==> config.mk <==
export PLATFORM = asap7
export DESIGN_NAME = fetch_unit
export DESIGN_NICKNAME = d
export VERILOG_FILES = /design/src/rtl/fetch_unit.sv
export SDC_FILE = /design/constraint.sdc
export NUM_CORES = 1
export LEC_CHECK = 0
export BUFFER_PORTS_ARGS = -buffer_cell BUFx2_ASAP7_75t_R
export CAP_MARGIN = 10
export CORE_MARGIN = 1
export CORE_UTILIZATION = 48
export CORNER = WC
export DETAILED_ROUTE_END_ITERATION = 10
export PLACE_DENSITY = 0.78
export SYNTH_ARGS = -nofsm -noshare
export SYNTH_HDL_FRONTEND = slang
export SYNTH_SLANG_ARGS = --single-unit
export TNS_END_PERCENT = 1
==> constraint.sdc <==
# times in ps, capacitances in fF
create_clock -name clock -period 580 [get_ports clock]
set_clock_uncertainty 10 [all_clocks]
set_input_delay 116 -clock clock [delete_from_list [all_inputs] [get_ports clock]]
set_output_delay 116 -clock clock [all_outputs]
set_load 1 [all_outputs]
==> src/rtl/fetch_unit.sv <==
// Front-end fetch stage: owns the fetch PC, issues in-order instruction-memory reads and
// buffers returned words for decode; a redirect discards buffered and in-flight wrong-path words.

module fetch_unit_chk #(
  parameter int BUF_DEPTH = 2
) (
  input logic                         clock,
  input logic                         reset,
  input logic                         buf_push_i,
  input logic                         buf_pop_i,
  input logic [$clog2(BUF_DEPTH):0]   buf_cnt_i,
  input logic                         pend_push_i,
  input logic                         pend_pop_i,
  input logic [$clog2(BUF_DEPTH):0]   inflight_i,
  input logic                         rsp_valid_i
);
  localparam int CW = $clog2(BUF_DEPTH) + 1;
  localparam logic [CW-1:0] DEPTH_C = CW'(BUF_DEPTH);

  a_buf_no_overflow: assert property (@(posedge clock) disable iff (!reset)
    (buf_push_i && !buf_pop_i) |-> (buf_cnt_i < DEPTH_C))
    else $error("fetch_unit: instruction buffer overflow");

  a_pend_no_overflow: assert property (@(posedge clock) disable iff (!reset)
    (pend_push_i && !pend_pop_i) |-> (inflight_i < DEPTH_C))
    else $error("fetch_unit: pending-address FIFO overflow");

  a_rsp_has_request: assert property (@(posedge clock) disable iff (!reset)
    rsp_valid_i |-> (inflight_i != CW'(0)))
    else $error("fetch_unit: response with no request in flight");
endmodule

module fetch_unit #(
  parameter logic [31:0] RESET_PC  = 32'h0000_0000,
  parameter int          BUF_DEPTH = 2
) (
  input  logic        clock,
  input  logic        reset,
  input  logic        ctrl_fetch,
  input  logic [31:0] new_pc,
  input  logic        halt,
  output logic        imem_req_valid,
  input  logic        imem_req_ready,
  output logic [31:0] imem_req_addr,
  input  logic        imem_rsp_valid,
  input  logic [31:0] imem_rsp_data,
  output logic        inst_valid,
  input  logic        inst_ready,
  output logic [31:0] inst_data,
  output logic [31:0] inst_pc
);
  localparam int PW = $clog2(BUF_DEPTH);
  localparam int CW = PW + 1;
  localparam logic [0:0]    ST_RUN   = 1'b0;
  localparam logic [0:0]    ST_FLUSH = 1'b1;
  localparam logic [CW:0]   DEPTH_W  = (CW+1)'(BUF_DEPTH);
  localparam logic [CW-1:0] CNT_ONE  = CW'(1);
  localparam logic [CW-1:0] CNT_ZERO = CW'(0);
  localparam logic [PW-1:0] PTR_ONE  = PW'(1);
  localparam logic [PW-1:0] PTR_ZERO = PW'(0);

  logic [0:0]    state_q, state_d;
  logic          alive_q;
  logic [31:0]   fetch_pc_q, fetch_pc_d;
  logic [CW-1:0] inflight_q, inflight_d;
  logic [CW-1:0] drop_q, drop_d;
  logic [CW-1:0] buf_cnt_q, buf_cnt_d;
  logic [PW-1:0] pend_rd_q, pend_rd_d, pend_wr_q, pend_wr_d;
  logic [PW-1:0] buf_rd_q, buf_rd_d, buf_wr_q, buf_wr_d;
  logic [31:0]   pend_addr_q [BUF_DEPTH];
  logic [31:0]   buf_data_q  [BUF_DEPTH];
  logic [31:0]   buf_pc_q    [BUF_DEPTH];

  logic          credit_s;
  logic          issue_s;
  logic          pop_s;
  logic          pend_push_s;
  logic          buf_push_s;
  logic [CW-1:0] rsp_left_s;

  // Handshake-facing outputs; alive_q holds off the first request until one edge after reset release.
  always_comb begin
    credit_s       = ({1'b0, inflight_q} + {1'b0, buf_cnt_q}) < DEPTH_W;
    imem_req_valid = alive_q & (state_q == ST_RUN) & ~halt & ~ctrl_fetch & credit_s;
    imem_req_addr  = fetch_pc_q;
    inst_valid     = (buf_cnt_q != CNT_ZERO) & ~halt & ~ctrl_fetch;
    inst_data      = buf_data_q[buf_rd_q];
    inst_pc        = buf_pc_q[buf_rd_q];
    issue_s        = imem_req_valid & imem_req_ready;
    pop_s          = inst_valid & inst_ready;
    rsp_left_s     = (imem_rsp_valid && (inflight_q != CNT_ZERO)) ? inflight_q - CNT_ONE : inflight_q;
  end

  // Next-state: redirect overrides everything, otherwise RUN moves words and FLUSH drains stale responses.
  always_comb begin
    state_d     = state_q;
    fetch_pc_d  = fetch_pc_q;
    inflight_d  = inflight_q;
    drop_d      = drop_q;
    buf_cnt_d   = buf_cnt_q;
    pend_rd_d   = pend_rd_q;
    pend_wr_d   = pend_wr_q;
    buf_rd_d    = buf_rd_q;
    buf_wr_d    = buf_wr_q;
    pend_push_s = 1'b0;
    buf_push_s  = 1'b0;
    if (ctrl_fetch) begin
      fetch_pc_d = {new_pc[31:2], 2'b00};
      buf_cnt_d  = CNT_ZERO;
      pend_rd_d  = PTR_ZERO;
      pend_wr_d  = PTR_ZERO;
      buf_rd_d   = PTR_ZERO;
      buf_wr_d   = PTR_ZERO;
      drop_d     = rsp_left_s;
      inflight_d = rsp_left_s;
      state_d    = (rsp_left_s != CNT_ZERO) ? ST_FLUSH : ST_RUN;
    end else begin
      case (state_q)
        ST_RUN: begin
          pend_push_s = issue_s;
          buf_push_s  = imem_rsp_valid;
          fetch_pc_d  = issue_s ? fetch_pc_q + 32'd4 : fetch_pc_q;
          pend_wr_d   = issue_s ? pend_wr_q + PTR_ONE : pend_wr_q;
          pend_rd_d   = imem_rsp_valid ? pend_rd_q + PTR_ONE : pend_rd_q;
          buf_wr_d    = imem_rsp_valid ? buf_wr_q + PTR_ONE : buf_wr_q;
          buf_rd_d    = pop_s ? buf_rd_q + PTR_ONE : buf_rd_q;
          inflight_d  = inflight_q + (issue_s ? CNT_ONE : CNT_ZERO)
                                   - (imem_rsp_valid ? CNT_ONE : CNT_ZERO);
          buf_cnt_d   = buf_cnt_q + (imem_rsp_valid ? CNT_ONE : CNT_ZERO)
                                  - (pop_s ? CNT_ONE : CNT_ZERO);
        end
        ST_FLUSH: begin
          drop_d     = (imem_rsp_valid && (drop_q != CNT_ZERO)) ? drop_q - CNT_ONE : drop_q;
          inflight_d = (imem_rsp_valid && (inflight_q != CNT_ZERO)) ? inflight_q - CNT_ONE : inflight_q;
          state_d    = ((drop_q == CNT_ZERO) || (imem_rsp_valid && (drop_q == CNT_ONE)))
                       ? ST_RUN : ST_FLUSH;
        end
        default: begin
          state_d = ST_RUN;
        end
      endcase
    end
  end

  // State and storage registers.
  always_ff @(posedge clock or negedge reset) begin
    if (!reset) begin
      state_q    <= ST_RUN;
      alive_q    <= 1'b0;
      fetch_pc_q <= RESET_PC;
      inflight_q <= CNT_ZERO;
      drop_q     <= CNT_ZERO;
      buf_cnt_q  <= CNT_ZERO;
      pend_rd_q  <= PTR_ZERO;
      pend_wr_q  <= PTR_ZERO;
      buf_rd_q   <= PTR_ZERO;
      buf_wr_q   <= PTR_ZERO;
      for (int i = 0; i < BUF_DEPTH; i++) begin
        pend_addr_q[i] <= 32'h0000_0000;
        buf_data_q[i]  <= 32'h0000_0000;
        buf_pc_q[i]    <= 32'h0000_0000;
      end
    end else begin
      state_q    <= state_d;
      alive_q    <= 1'b1;
      fetch_pc_q <= fetch_pc_d;
      inflight_q <= inflight_d;
      drop_q     <= drop_d;
      buf_cnt_q  <= buf_cnt_d;
      pend_rd_q  <= pend_rd_d;
      pend_wr_q  <= pend_wr_d;
      buf_rd_q   <= buf_rd_d;
      buf_wr_q   <= buf_wr_d;
      if (pend_push_s) begin
        pend_addr_q[pend_wr_q] <= fetch_pc_q;
      end
      if (buf_push_s) begin
        buf_data_q[buf_wr_q] <= imem_rsp_data;
        buf_pc_q[buf_wr_q]   <= pend_addr_q[pend_rd_q];
      end
    end
  end

  fetch_unit_chk #(.BUF_DEPTH(BUF_DEPTH)) u_chk (
    .clock       (clock),
    .reset       (reset),
    .buf_push_i  (buf_push_s),
    .buf_pop_i   (pop_s),
    .buf_cnt_i   (buf_cnt_q),
    .pend_push_i (pend_push_s),
    .pend_pop_i  (buf_push_s),
    .inflight_i  (inflight_q),
    .rsp_valid_i (imem_rsp_valid)
  );
endmodule

## After elaboration in Yosys (flattened, before gate mapping)

Index checks and enable logic that the tools add are counted.

| word-level totals | value |
|---|---|
| bits in registers | 236 |
| input port bits | 71 |
| output and inout port bits | 98 |
| logic and storage cells | 122 |

| operators by class | value |
|---|---|
| add/subtract/negate cells | 12 |
| $lt $le $gt $ge | 7 |
| equal/unequal tests | 2 |
| mux-type cells | 50 |
| bitwise logic cells | 15 |
| reduce and logical (&&, ||, !) cells | 20 |

Operators by type and width:

| kind | count |
|---|---|
| two-way mux 32 bit | 14 |
| bitwise mux 64 bit | 3 |
| demux 32 bit (select 1 bit) | 2 |
| adder 32 x 3 -> 32 bit (second input constant) | 1 |
| two-way mux 1 bit | 23 |
| nonzero test 2 bit | 9 |
| two-way mux 2 bit | 7 |
| AND 1 bit | 8 |
| >= comparator 2 bit (second input constant) | 4 |
| NOT 1 -> 2 bit | 4 |
| AND reduction 2 bit | 4 |
| logical AND 1 bit | 5 |
| adder 1 bit (second input constant) | 4 |
| adder 2 x 1 -> 2 bit | 2 |
| < comparator 2 x 1 -> 1 bit (second input constant) | 2 |
| case mux 2 bit (2 select lines) | 1 |
| subtractor 2 x 1 -> 2 bit (second input constant) | 2 |
| adder 2 x 2 -> 3 bit | 1 |
| < comparator 3 x 2 -> 1 bit (second input constant) | 1 |
| NOT 1 bit | 3 |
| equality test 2 x 1 -> 1 bit (second input constant) | 1 |
| zero test 2 bit | 1 |
| != test 2 bit (second input constant) | 1 |
| subtractor 2 x 1 -> 2 bit | 1 |
| 2 further kinds | 2 |

## Logic depth before layout (Yosys ltp)

Gate-level depths: netlist of the first run.

| depth | value |
|---|---|
| depth in word-level cells | 11 |
| mapped depth | 8 |
| gate-level depth less buffers | 5 |

## Worst setup path before layout of the first run

OpenSTA, ideal clock, no wires.

| timing path | value |
|---|---|
| path type | register -> register |
| start | register fetch_pc_q[2], in the netlist imem_req_addr[2] |
| end | register fetch_pc_q[18], in the netlist imem_req_addr[18] |
| library setup time | 35.8 ps |
| data arrival time | 474.0 ps |
| required time | 534.2 ps |
| path slack | 60.3 ps |
| cell stages (with the launch flop) | 9 |
| path buffers | 3 |
| clock period less this slack | 519.7 ps |
| path through | DFFASRHQNx1 -> BUFx6f -> OR4x1 -> BUFx6f -> OR4x1 -> BUFx6f -> OR5x1 -> AOI211x1 -> AO221x1 |

| between the ends | value |
|---|---|
| longest elaborated chain between the ends | 4 |

Ends and longest elaborated chain:

| what | RTL line | RTL |
|---|---|---|
| from (decl) | 64 | `logic [31:0] fetch_pc_q, fetch_pc_d;` |
| from (signal assigned) | 166 | `fetch_pc_q <= fetch_pc_d;` |
| adder 32 x 3 -> 32 bit | 122 | `fetch_pc_d = issue_s ? fetch_pc_q + 32'd4 : fetch_pc_q;` |
| two-way mux 32 bit | 122 |  |
| two-way mux 32 bit | 118 | `case (state_q)` |
| two-way mux 32 bit | 107 | `if (ctrl_fetch) begin` |

Every way passes these cells. The select of a mux whose other input is x is not followed.
A chain may end at the register's enable or synchronous reset.

## Worst setup path in the final report of the first run

| timing path | value |
|---|---|
| start | register state_q |
| end | output port imem_req_valid |

| between the ends | value |
|---|---|
| longest elaborated chain between the ends | 5 |

Ends and longest elaborated chain:

| what | RTL line | RTL |
|---|---|---|
| from (decl) | 62 | `logic [0:0] state_q, state_d;` |
| from (signal assigned) | 164 | `state_q <= state_d;` |
| NOT 1 bit | n/a |  |
| AND 1 bit (4 in a row) | 84 | `imem_req_valid = alive_q & (state_q == ST_RUN) & ~halt & ~ctrl_fetch & credit_s;` |
| to (decl) | 42 | `output logic imem_req_valid,` |

Every way passes these cells.

==> results of run 1 <==
[how the worst max path moves through the flow]
stage	slack (ps)	depth (start not counted)	start	endpoint
detailed placement	77	5	imem_req_addr[11]	imem_req_addr[27]
global placement	82	7	ctrl_fetch	buf_pc_q[41]
CTS	0.2	5	buf_rd_q	inst_data[28]
global route	-15	3	state_q	imem_req_valid
floorplan	60	8	imem_req_addr[2]	imem_req_addr[18]
finish	6	3	state_q	imem_req_valid
[where the power goes]
part           leakage [nW]  internal (mW)  switching (mW)
sequential              535          0.543           0.120
clock                   134          0.183           0.124
combinational          1190          0.331           0.246
[area by class of cell]
cell class              count  area, µm²
clock buffers              47      7.203
clock inverters             1     0.1021
fillers                  1754      145.3
inverters                 141      6.167
multi-input cells         754      72.68
flip-flops and latches    226      85.67
well taps                 138      4.024
tie cells                 231      10.10
repair buffers            252      19.87
[through the flow]
step	utilization	hold slack (ps)
floorplan	-	72.19
CTS	0.5850	0.3379
finish	0.5862	15.48
global route	0.5862	4.034
global placement	0.5543	75.06
detailed placement	0.5543	75.85
[synthesized netlist by cell type, drive strengths merged]
cell         n  area (µm²)
AOI21       34       3.966
AO21       156       13.65
AO221        5      0.7290
NOR2       138       12.07
TIELO        1     0.04374
NAND2      131       11.46
AND5         3      0.3499
INV        141       6.167
OA31         1      0.2187
XNOR2       12       1.925
BUF         98       7.377
NOR3         3      0.4811
AO31         2      0.4666
TIEHI        1     0.04374
AO32        14       1.633
OAI21        4      0.4666
AOI211       2      0.3499
DFFASRHQN  226       85.67
OA21       127       12.96
OR3         22       1.925
AO22         9       1.181
AND3        42       3.674
OR2          4      0.3499
OA211        5      0.5832
OR4         19       1.939
OR5          4      0.4666
AND2        11      0.9623
OA222        2      0.3499
AND4         4      0.4082
[metal layers]
layer	up-vias	wire length (µm)
M7	-	0
M6	0	0
M5	2	66
M4	85	515
M3	879	1577
M2	6673	1252
M1	4591	-
[worst min-delay path, stage by stage]
cell and delay [ps]:
BUFx2 20, BUFx8 33, BUFx6f 47
[kinds of logic (layout without fill, tap and decap cells)]
group / Yosys count / count (layout) / synth area share
XOR/XNOR: 12 / 12 / 0.01120
flip-flops: 226 / 226 / 0.4985
AO/OA/AOI/OAI: 361 / 361 / 0.2127
AND/OR/NAND/NOR: 381 / 381 / 0.1983
buffers and inverters: 239 / 441 / 0.07881
other: 2 / 231 / 0.0005090
[sequential cells by signal, indices dropped and copies added (netlist names)]
signal,count
pend_addr_q,60
state_q,1
buf_cnt_q,2
inflight_q,2
buf_pc_q,60
pend_rd_q,1
pend_wr_q,1
buf_wr_q,1
buf_data_q,64
imem_req_addr,30
drop_q,2
alive_q,1
buf_rd_q,1
[cell usage in the layout (no fill, tap or decap), types with 4 or more instances in the layout]
| cell | count |
|---|---|
| AND4x1 | 4 |
| BUFx2 | 236 |
| AND3x1 | 42 |
| OR2x2 | 4 |
| BUFx10 | 4 |
| AND2x2 | 11 |
| AO22x1 | 9 |
| NAND2x1 | 129 |
| BUFx3 | 6 |
| TIEHIx1 | 227 |
| OR5x1 | 4 |
| BUFx6f | 13 |
| XNOR2x2 | 12 |
| OA21x2 | 127 |
| AO221x1 | 5 |
| OAI21x1 | 4 |
| INVx1 | 141 |
| BUFx5 | 4 |
| AO21x1 | 156 |
| TIELOx1 | 4 |
| OR3x1 | 22 |
| NOR2x1 | 138 |
| AO32x1 | 14 |
| BUFx8 | 32 |
| OA211x2 | 5 |
| DFFASRHQNx1 | 226 |
| AOI21x1 | 34 |
| OR4x1 | 19 |
[timing repair]
item / 4_1_cts / 5_1_grt
pin swaps: 1 / 0
hold endpoints to repair: 114 / 1
setup buffers: 3 / 0
hold buffers: 43 / 1
setup endpoints to repair: 58 / 61
==> flow_summary_export.csv, run 1 <==
group,metric,value,unit
grt,globalRoutem3Util,0.1771,
pwr,total_power,1.549,mW
sta,layout_worst_path_cycle_share,0.9890,
drt,drt_pre_antenna_iters,4,
yosys,yosys_warnings,1,
floorplanning,die-area,437.7,µm²
sta,setup_slack,6.352,ps
grt,grt_pass1_wl,5462,µm
placed_design,hpwlAfterDp,2366,µm
sta,final.min_clock_period,573.6,ps
clock_tree,clkSinkCount,226,
sta,slew_headroom,0.3022,
sta,hold_viol_final,0,
floorplanning,io_pins,169,
clock_tree,cts-root-buf,"BUFx4",
grt,track_usage,0.09315,
worst_setup_path,critPathTopFamily,"flip-flops",
pwr,power_density,7525,nW/µm²
placed_design,dpl-instance-area,194.6,µm²
placed_design,numPortBuffers,162,
grt,overflow,0,
worst_setup_path,crit_fanout,9,
floorplanning,core_region_area,351.1,µm²
sta,rsz0062_at_grt,"yes",
yosys,syn_inst,1221,
worst_setup_path,worst_path_max_delay_cell,"DFFASRHQNx1",
sta,tns,0,ps
floorplanning,start_util,0.4895,
clock_tree,cts_tree,"built",
drt,drc,0,
sta,tightest_slew,223.3,ps
worst_setup_path,max_stage_delay,138,ps
finish,instances_no_fill,1790,
worst_setup_path,critical_path_buf_inv_count,1,
clock_tree,clkLatencyLatePin,144,ps
placed_design,gp_congestion,0.5552,
drt,routed_wl,3411,µm
grt,top_usage_layer,"M2",
clock_tree,htree_num_levels,1,
clock_tree,clk_path_buf_depth,3,
finish,fin_area,205.8,µm²
flow_run,drv_cap,0,
drt,avgRoutedWirePerCell,1.906,µm
sta,slew_violations,0,
grt,m4_usage,0.03137,
grt,use_m2,0.2379,
sta,max_freq,1743,MHz
yosys,synth.distinct_cells,31,
floorplanning,row_count,69,
worst_setup_path,path_class,"flop to output pin",
finish,area_delta_synth_final,19.76,%
finish,antenna_cells,0,
grt,grt_max_degree,72,
drt,vias_per_cell,6.832,
yosys,syn-cell-area,171.9,µm²
grt,grt_pass1_vias,10970,
worst_setup_path,endpoint_kind,"output pin",
pwr,ir_worst_vdd,2.654,mV
worst_setup_path,worstPathCellList,"OA211x2 > AND2x2 > BUFx2",
worst_setup_path,start_kind,"flop",
drt,num_vias,12230,
worst_setup_path,worstPathRequired,454,ps
worst_setup_path,r2r-start,"imem_req_addr[11]",
yosys,synth_area_per_cell,0.1408,µm²
worst_setup_path,cp.arrival,448,ps
clock_tree,numCtsBuffers,28,
yosys,synth-seq-area-share,0.4985,
drt,postRouteAntennaNets,0,
status,status,"complete, no violations",
sta,finalSetupViolCount,0,
placed_design,place_ws,76.92,ps
drt,drt-initial-drc-count,279,
worst_setup_path,rr_worst_depth,5,
worst_setup_path,r2r_slack,65,ps
finish,layout.nets,1705,
finish,layout-drive-gt1-share,0.2821,
floorplanning,die_height,20.92,µm
clock_tree,clk_pin_slew,23,ps
pwr,power.leakage,1863,nW
worst_setup_path,worstReg2RegEnd,"imem_req_addr[27]",
placed_design,dp.cells,1695,
yosys,synth-seq-cells,226,
min_path,hold_class,"input pin to async pin",
floorplanning,dieWidth,20.92,µm
(Power assumes the default switching activity.)
==> run 2: changes to the inputs <==
--- a/config.mk
+++ b/config.mk
@@ -11,7 +11,7 @@
 export CORE_UTILIZATION = 48
 export CORNER = WC
 export DETAILED_ROUTE_END_ITERATION = 10
-export PLACE_DENSITY = 0.78
+export PLACE_DENSITY = 0.8
 export SYNTH_ARGS = -nofsm -noshare
 export SYNTH_HDL_FRONTEND = slang
 export SYNTH_SLANG_ARGS = --single-unit
==> constraint.sdc (replaced) <==
# times in ps, capacitances in fF
create_clock -name clock -period 511 [get_ports clock]
set_clock_uncertainty 10 [all_clocks]
set_input_delay 102.2 -clock clock [delete_from_list [all_inputs] [get_ports clock]]
set_output_delay 102.2 -clock clock [all_outputs]
set_load 1 [all_outputs]
==> run 2 against run 1 <==
Against the previous run: the flow now finishes with violations (setup timing); clock power increased by 10%; non-clock buffer count increased by 77; clock-buffer cell count decreased by 2; routed wire length up 2.9%; register-to-register slack got worse by 42 ps; sequential cell count unchanged; global-route usage grew 0.14 points; via count rose by 1.7%; worst hold slack worse by 6.7 ps; critical path type unchanged.
==> flow_summary_export.csv, run 2 (synthesis results as in run 1) <==
group,metric,value,unit
grt,grt_pass1_wl,5541,µm
floorplanning,io_pins,169,
finish,ff_latch_area,85.67,µm²
drt,avgRoutedWirePerCell,1.880,µm
worst_setup_path,endpoint_kind,"output pin",
sta,max_freq,1860,MHz
sta,hold_viol_final,0,
worst_setup_path,rr_worst_depth,6,
placed_design,dp.cells,1729,
placed_design,numPortBuffers,162,
clock_tree,htree_num_levels,1,
sta,finalSetupViolCount,63,
placed_design,place_ws,37.55,ps
placed_design,hpwlAfterDp,2479,µm
sta,slew_violations,0,
finish,regMostFlops,"buf_data_q",
worst_setup_path,start_kind,"flop",
clock_tree,clkLatencyLatePin,145,ps
clock_tree,cts_tree,"built",
drt,routed_wl,3509,µm
sta,setup_slack,-26.54,ps
grt,grt_pass1_vias,11190,
floorplanning,core_region_area,351.1,µm²
finish,largest_reg_flops,64,
worst_setup_path,crit_fanout,26,
drt,vias_per_cell,6.666,
floorplanning,row_count,69,
min_path,hold_path_depth,3,
worst_setup_path,cp.arrival,425,ps
sta,tightest_slew,206.9,ps
grt,grt_max_degree,44,
drt,wl_m4,521,µm
sta,final.min_clock_period,537.5,ps
finish,layout-drive-gt1-share,0.3137,
sta,slew_headroom,0.3535,
grt,track_usage,0.09453,
drt,drt_pre_antenna_iters,4,
sta,layout_worst_path_cycle_share,1.052,
finish,final_cell_mix,"BUFx2, TIEHIx1, DFFASRHQNx1, AO21x1, INVx1",
status,status,"complete, but fails checks",
drt,postRouteAntennaNets,0,
clock_tree,clk_pin_slew,22,ps
finish,final_util,0.6033,
drt,drt-initial-drc-count,335,
flow_run,drv_cap,0,
floorplanning,die_height,20.92,µm
finish,final_common_cell,"BUFx2",
finish,area_delta_synth_final,23.24,%
drt,wl_m2,1255,µm
clock_tree,cts-root-buf,"BUFx4",
finish,instances_no_fill,1866,
pwr,ir_worst_vdd,2.498,mV
finish,antenna_cells,0,
finish,reg.largest.list,"buf_data_q: 64 flops, buf_pc_q: 60 flops, pend_addr_q: 60 flops",
finish,num-fill-cells,1680,
drt,num_vias,12440,
floorplanning,start_util,0.4895,
drt,drc,0,
status,violations,"setup timing",
pwr,total_power,1.765,mW
min_path,min_from,"imem_rsp_data[30]",
clock_tree,clk_path_buf_depth,3,
placed_design,gp_congestion,0.5494,
pwr,power.leakage,1975,nW
worst_setup_path,path_class,"flop to output pin",
floorplanning,die-area,437.7,µm²
worst_setup_path,worstPathRequired,399,ps
worst_setup_path,critPathLaunch,"buf_rd_q",
grt,overflow,0,
finish,multi_input_area,72.64,µm²
floorplanning,dieWidth,20.92,µm
clock_tree,clkSinkCount,226,
drt,m3_length,1663,µm
finish,layout.nets,1782,
clock_tree,numCtsBuffers,28,
pwr,power_density,8331,nW/µm²
min_path,hold_class,"input pin to flop",
sta,rsz0062_at_grt,"yes",
worst_setup_path,r2r-start,"imem_req_addr[9]",
## run 2: cell count changes in the layout (fill, tap and decap cells not counted), moves of 2 or more
cell     delta
BUFx6f      +2
BUFx3      +10
BUFx12f     +2
BUFx2      +63
BUFx10      -2
## run 2: critical path, cell delays in order, from the launching register on
cell         delay [ps]
DFFASRHQNx1          92
BUFx6f               44
BUFx12f              39
NAND2x1              30
OA21x2               34
BUFx2                27
## run 2: per-stage QoR
stage	cell area [µm²]	setup TNS (ps)	hold WS (ps)
finish	211.8	-1239	8.764
global route	211.8	-2632	0.05339
CTS	209.2	-1324	0.1852
detailed placement	197.5	0	75.95
global placement	197.5	0	75.05
floorplan	181.9	0	63.95
## run 2: worst paths after layout
kind                                endpoint  slack, ps
setup / recovery                inst_data[4]        -27
hold / removal                buf_data_q[30]          9
setup reg to reg           imem_req_addr[27]         23
hold reg to reg              pend_addr_q[37]         75
max in group asynchronous    pend_addr_q[18]        333
min in group asynchronous       buf_pc_q[25]         24
## run 2: cell type report
cell class | count | share of cell area
Inverter | 141 | 0.02912
Multi-Input combinational cell | 754 | 0.3429
Timing Repair Buffer | 329 | 0.1233
Clock inverter | 2 | 0.0008949
Tap cell | 138 | 0.01900
Clock buffer | 45 | 0.03256
Sequential cell | 226 | 0.4045
Tie cell | 231 | 0.04770
## run 2: routing by layer
layer	GRT usage	up-vias	share of wire
M7	0	-	0
M6	0	0	0
M5	0.01332	0	0.020
M4	0.02994	89	0.15
M3	0.1869	913	0.47
M2	0.2344	6693	0.36
M1	-	4744	-
## run 2: what timing repair did
item,CTS,global route
cloned,0,0
setup buffers,1,0
hold buffers,54,35
pin swaps,0,1
setup endpoints to repair,64,64
hold endpoints to repair,148,75
## run 2: report_power, final
group | total (mW) | internal, mW | switching, mW
clock | 0.339 | 0.200 | 0.139
combinational | 0.676 | 0.385 | 0.290
sequential | 0.749 | 0.617 | 0.132
total | 1.76 | 1.20 | 0.561
==> run 3: changes to the inputs <==
--- a/config.mk
+++ b/config.mk
@@ -11,7 +11,7 @@
 export CORE_UTILIZATION = 48
 export CORNER = WC
 export DETAILED_ROUTE_END_ITERATION = 10
-export PLACE_DENSITY = 0.8
+export PLACE_DENSITY = 0.78
 export SYNTH_ARGS = -nofsm -noshare
 export SYNTH_HDL_FRONTEND = slang
 export SYNTH_SLANG_ARGS = --single-unit
==> constraint.sdc (replaced) <==
# times in ps, capacitances in fF
create_clock -name clock -period 666 [get_ports clock]
set_clock_uncertainty 10 [all_clocks]
set_input_delay 133.2 -clock clock [delete_from_list [all_inputs] [get_ports clock]]
set_output_delay 133.2 -clock clock [all_outputs]
set_load 1 [all_outputs]
==> run 3 against run 2 <==
Against the previous run: the flow now finishes without violations; register-to-register slack gained 100 ps; die area is the same; final area shrank 3.8%; worst setup slack gained 51 ps; sequential cell count is the same; global-route usage shrank 0.35 points; non-clock buffer count shrank 106; sequential share of layout area grew 1.6 points; first-iteration DRC count shrank 3.6%; critical endpoint is now inst_data[10]; largest power group unchanged.
==> flow_summary_export.csv, run 3 (synthesis results as in run 1) <==
group,metric,value,unit
grt,grt_pass1_vias,10620,
finish,fin_area,203.7,µm²
grt,grt_pass1_wl,5322,µm
finish,layout-drive-gt1-share,0.2694,
sta,rsz0062_at_grt,"no",
pwr,ir_worst_vdd,2.228,mV
sta,slew_violations,0,
placed_design,dpl-instance-area,193.5,µm²
placed_design,place_ws,99.39,ps
drt,num_vias,11950,
pwr,clockPowerShare,0.210,
drt,vias_per_cell,6.774,
placed_design,dp.cells,1682,
floorplanning,die_height,20.92,µm
grt,track_usage,0.09102,
worst_setup_path,start_kind,"flop",
finish,reg.largest.list,"buf_data_q: 64 flops, buf_pc_q: 60 flops, pend_addr_q: 60 flops",
drt,postRouteAntennaNets,0,
worst_setup_path,endpoint_kind,"output pin",
finish,layout.nets,1676,
drt,drc,0,
sta,tightest_slew,249.9,ps
pwr,swShare,0.3132,
clock_tree,numCtsBuffers,28,
floorplanning,die-area,437.7,µm²
placed_design,gp_congestion,0.5570,
sta,tns,0,ps
floorplanning,io_pins,169,
clock_tree,clkLatencyLatePin,146,ps
pwr,combPwrFrac,0.362,
min_path,hold_class,"input pin to flop",
finish,largest_reg_flops,64,
pwr,p_int,0.9319,mW
status,status,"complete, no violations",
sta,setup_slack,24.03,ps
floorplanning,core_region_area,351.1,µm²
sta,hold-worst-slack,11.45,ps
sta,hold_viol_final,0,
sta,final.min_clock_period,642.0,ps
drt,drt_pre_antenna_iters,4,
clock_tree,clkSinkCount,226,
grt,overflow,0,
worst_setup_path,cp.arrival,499,ps
sta,layout_worst_path_cycle_share,0.9639,
floorplanning,row_count,69,
sta,slew_headroom,0.2192,
finish,final_cell_mix,"TIEHIx1, DFFASRHQNx1, BUFx2, AO21x1, INVx1",
drt,drt-initial-drc-count,323,
finish,area_delta_synth_final,18.53,%
pwr,power.leakage,1822,nW
clock_tree,clk_path_buf_depth,3,
finish,instances_no_fill,1764,
drt,routed_wl,3330,µm
pwr,power_density,6674,nW/µm²
flow_run,drv_cap,0,
worst_setup_path,path_class,"flop to output pin",
finish,antenna_cells,0,
floorplanning,dieWidth,20.92,µm
pwr,p_switching,0.4258,mW
sta,max_freq,1558,MHz
finish,num-fill-cells,1761,
pwr,total_power,1.360,mW
clock_tree,cts-root-buf,"BUFx4",
finish,final_util,0.5802,
worst_setup_path,worstPathRequired,523,ps
clock_tree,clk_pin_slew,24,ps
floorplanning,start_util,0.4895,
clock_tree,htree_num_levels,1,
clock_tree,post_cts_resized,0,
placed_design,numPortBuffers,162,
finish,regMostFlops,"buf_data_q",
sta,finalSetupViolCount,0,
clock_tree,cts_tree,"built",
drt,avgRoutedWirePerCell,1.888,µm
finish,final_common_cell,"TIEHIx1",
pwr,p_seq_frac,0.428,
grt,grt_max_degree,91,
worst_setup_path,crit_fanout,66,
placed_design,hpwlAfterDp,2319,µm
## run 3: worst paths after layout
path / from / end / slack (ps) / cells past startpoint
max: buf_rd_q / inst_data[10] / 24 / 4
min: imem_rsp_data[26] / buf_data_q[26] / 11 / 2
max reg2reg: imem_req_addr[4] / imem_req_addr[25] / 125 / 5
min reg2reg: pend_addr_q[41] / pend_addr_q[41] / 75 / 1
max in group asynchronous: reset / buf_data_q[27] / 407 / 3
min in group asynchronous: reset / buf_cnt_q[1] / 22 / 2
## run 3: power by group through the flow
| stage | Combinational [mW] | Sequential, mW | Clock (mW) |
|---|---|---|---|
| 6_report | 0.493 | 0.582 | 0.285 |
| 5_1_grt | 0.524 | 0.591 | 0.299 |
| 4_1_cts | 0.494 | 0.582 | 0.288 |
| 3_5_place_dp | 0.491 | 0.587 | 0 |
| 3_3_place_gp | 0.486 | 0.585 | 0 |
| 2_1_floorplan | 0.398 | 0.569 | 0 |
## run 3: critical path, stage by stage, from the launching register on
cell         delay [ps]
DFFASRHQNx1         119
BUFx6f               64
NAND2x1              51
OA21x2               40
BUFx2                30
## run 3: layer usage
metal | track usage | up-vias | wire length [µm]
M2 | 0.2324 | 6485 | 1256
M6 | 0 | 0 | 0
M3 | 0.1695 | 841 | 1505
M7 | 0 | - | 0
M1 | - | 4536 | -
M4 | 0.03324 | 88 | 494
M5 | 0.01499 | 0 | 75
## run 3: layout make-up
cell class                 instances  area [µm²]  area share
sequential                       226       85.67      0.4206
multi-input combinational        754       72.56      0.3562
timing repair buffer             223       17.20     0.08445
tie                              231       10.10     0.04960
clock buffer                      49       7.786     0.03822
inverter                         141       6.167     0.03027
tap                              138       4.024     0.01975
clock inverter                     2      0.1895   0.0009304
## run 3: what timing repair did
| item | CTS | global route |
|---|---|---|
| setup buffers | 0 | 2 |
| setup endpoints to repair | 0 | 9 |
| endpoints found under the hold margin | 0 | 66 |
| hold buffers | 0 | 29 |
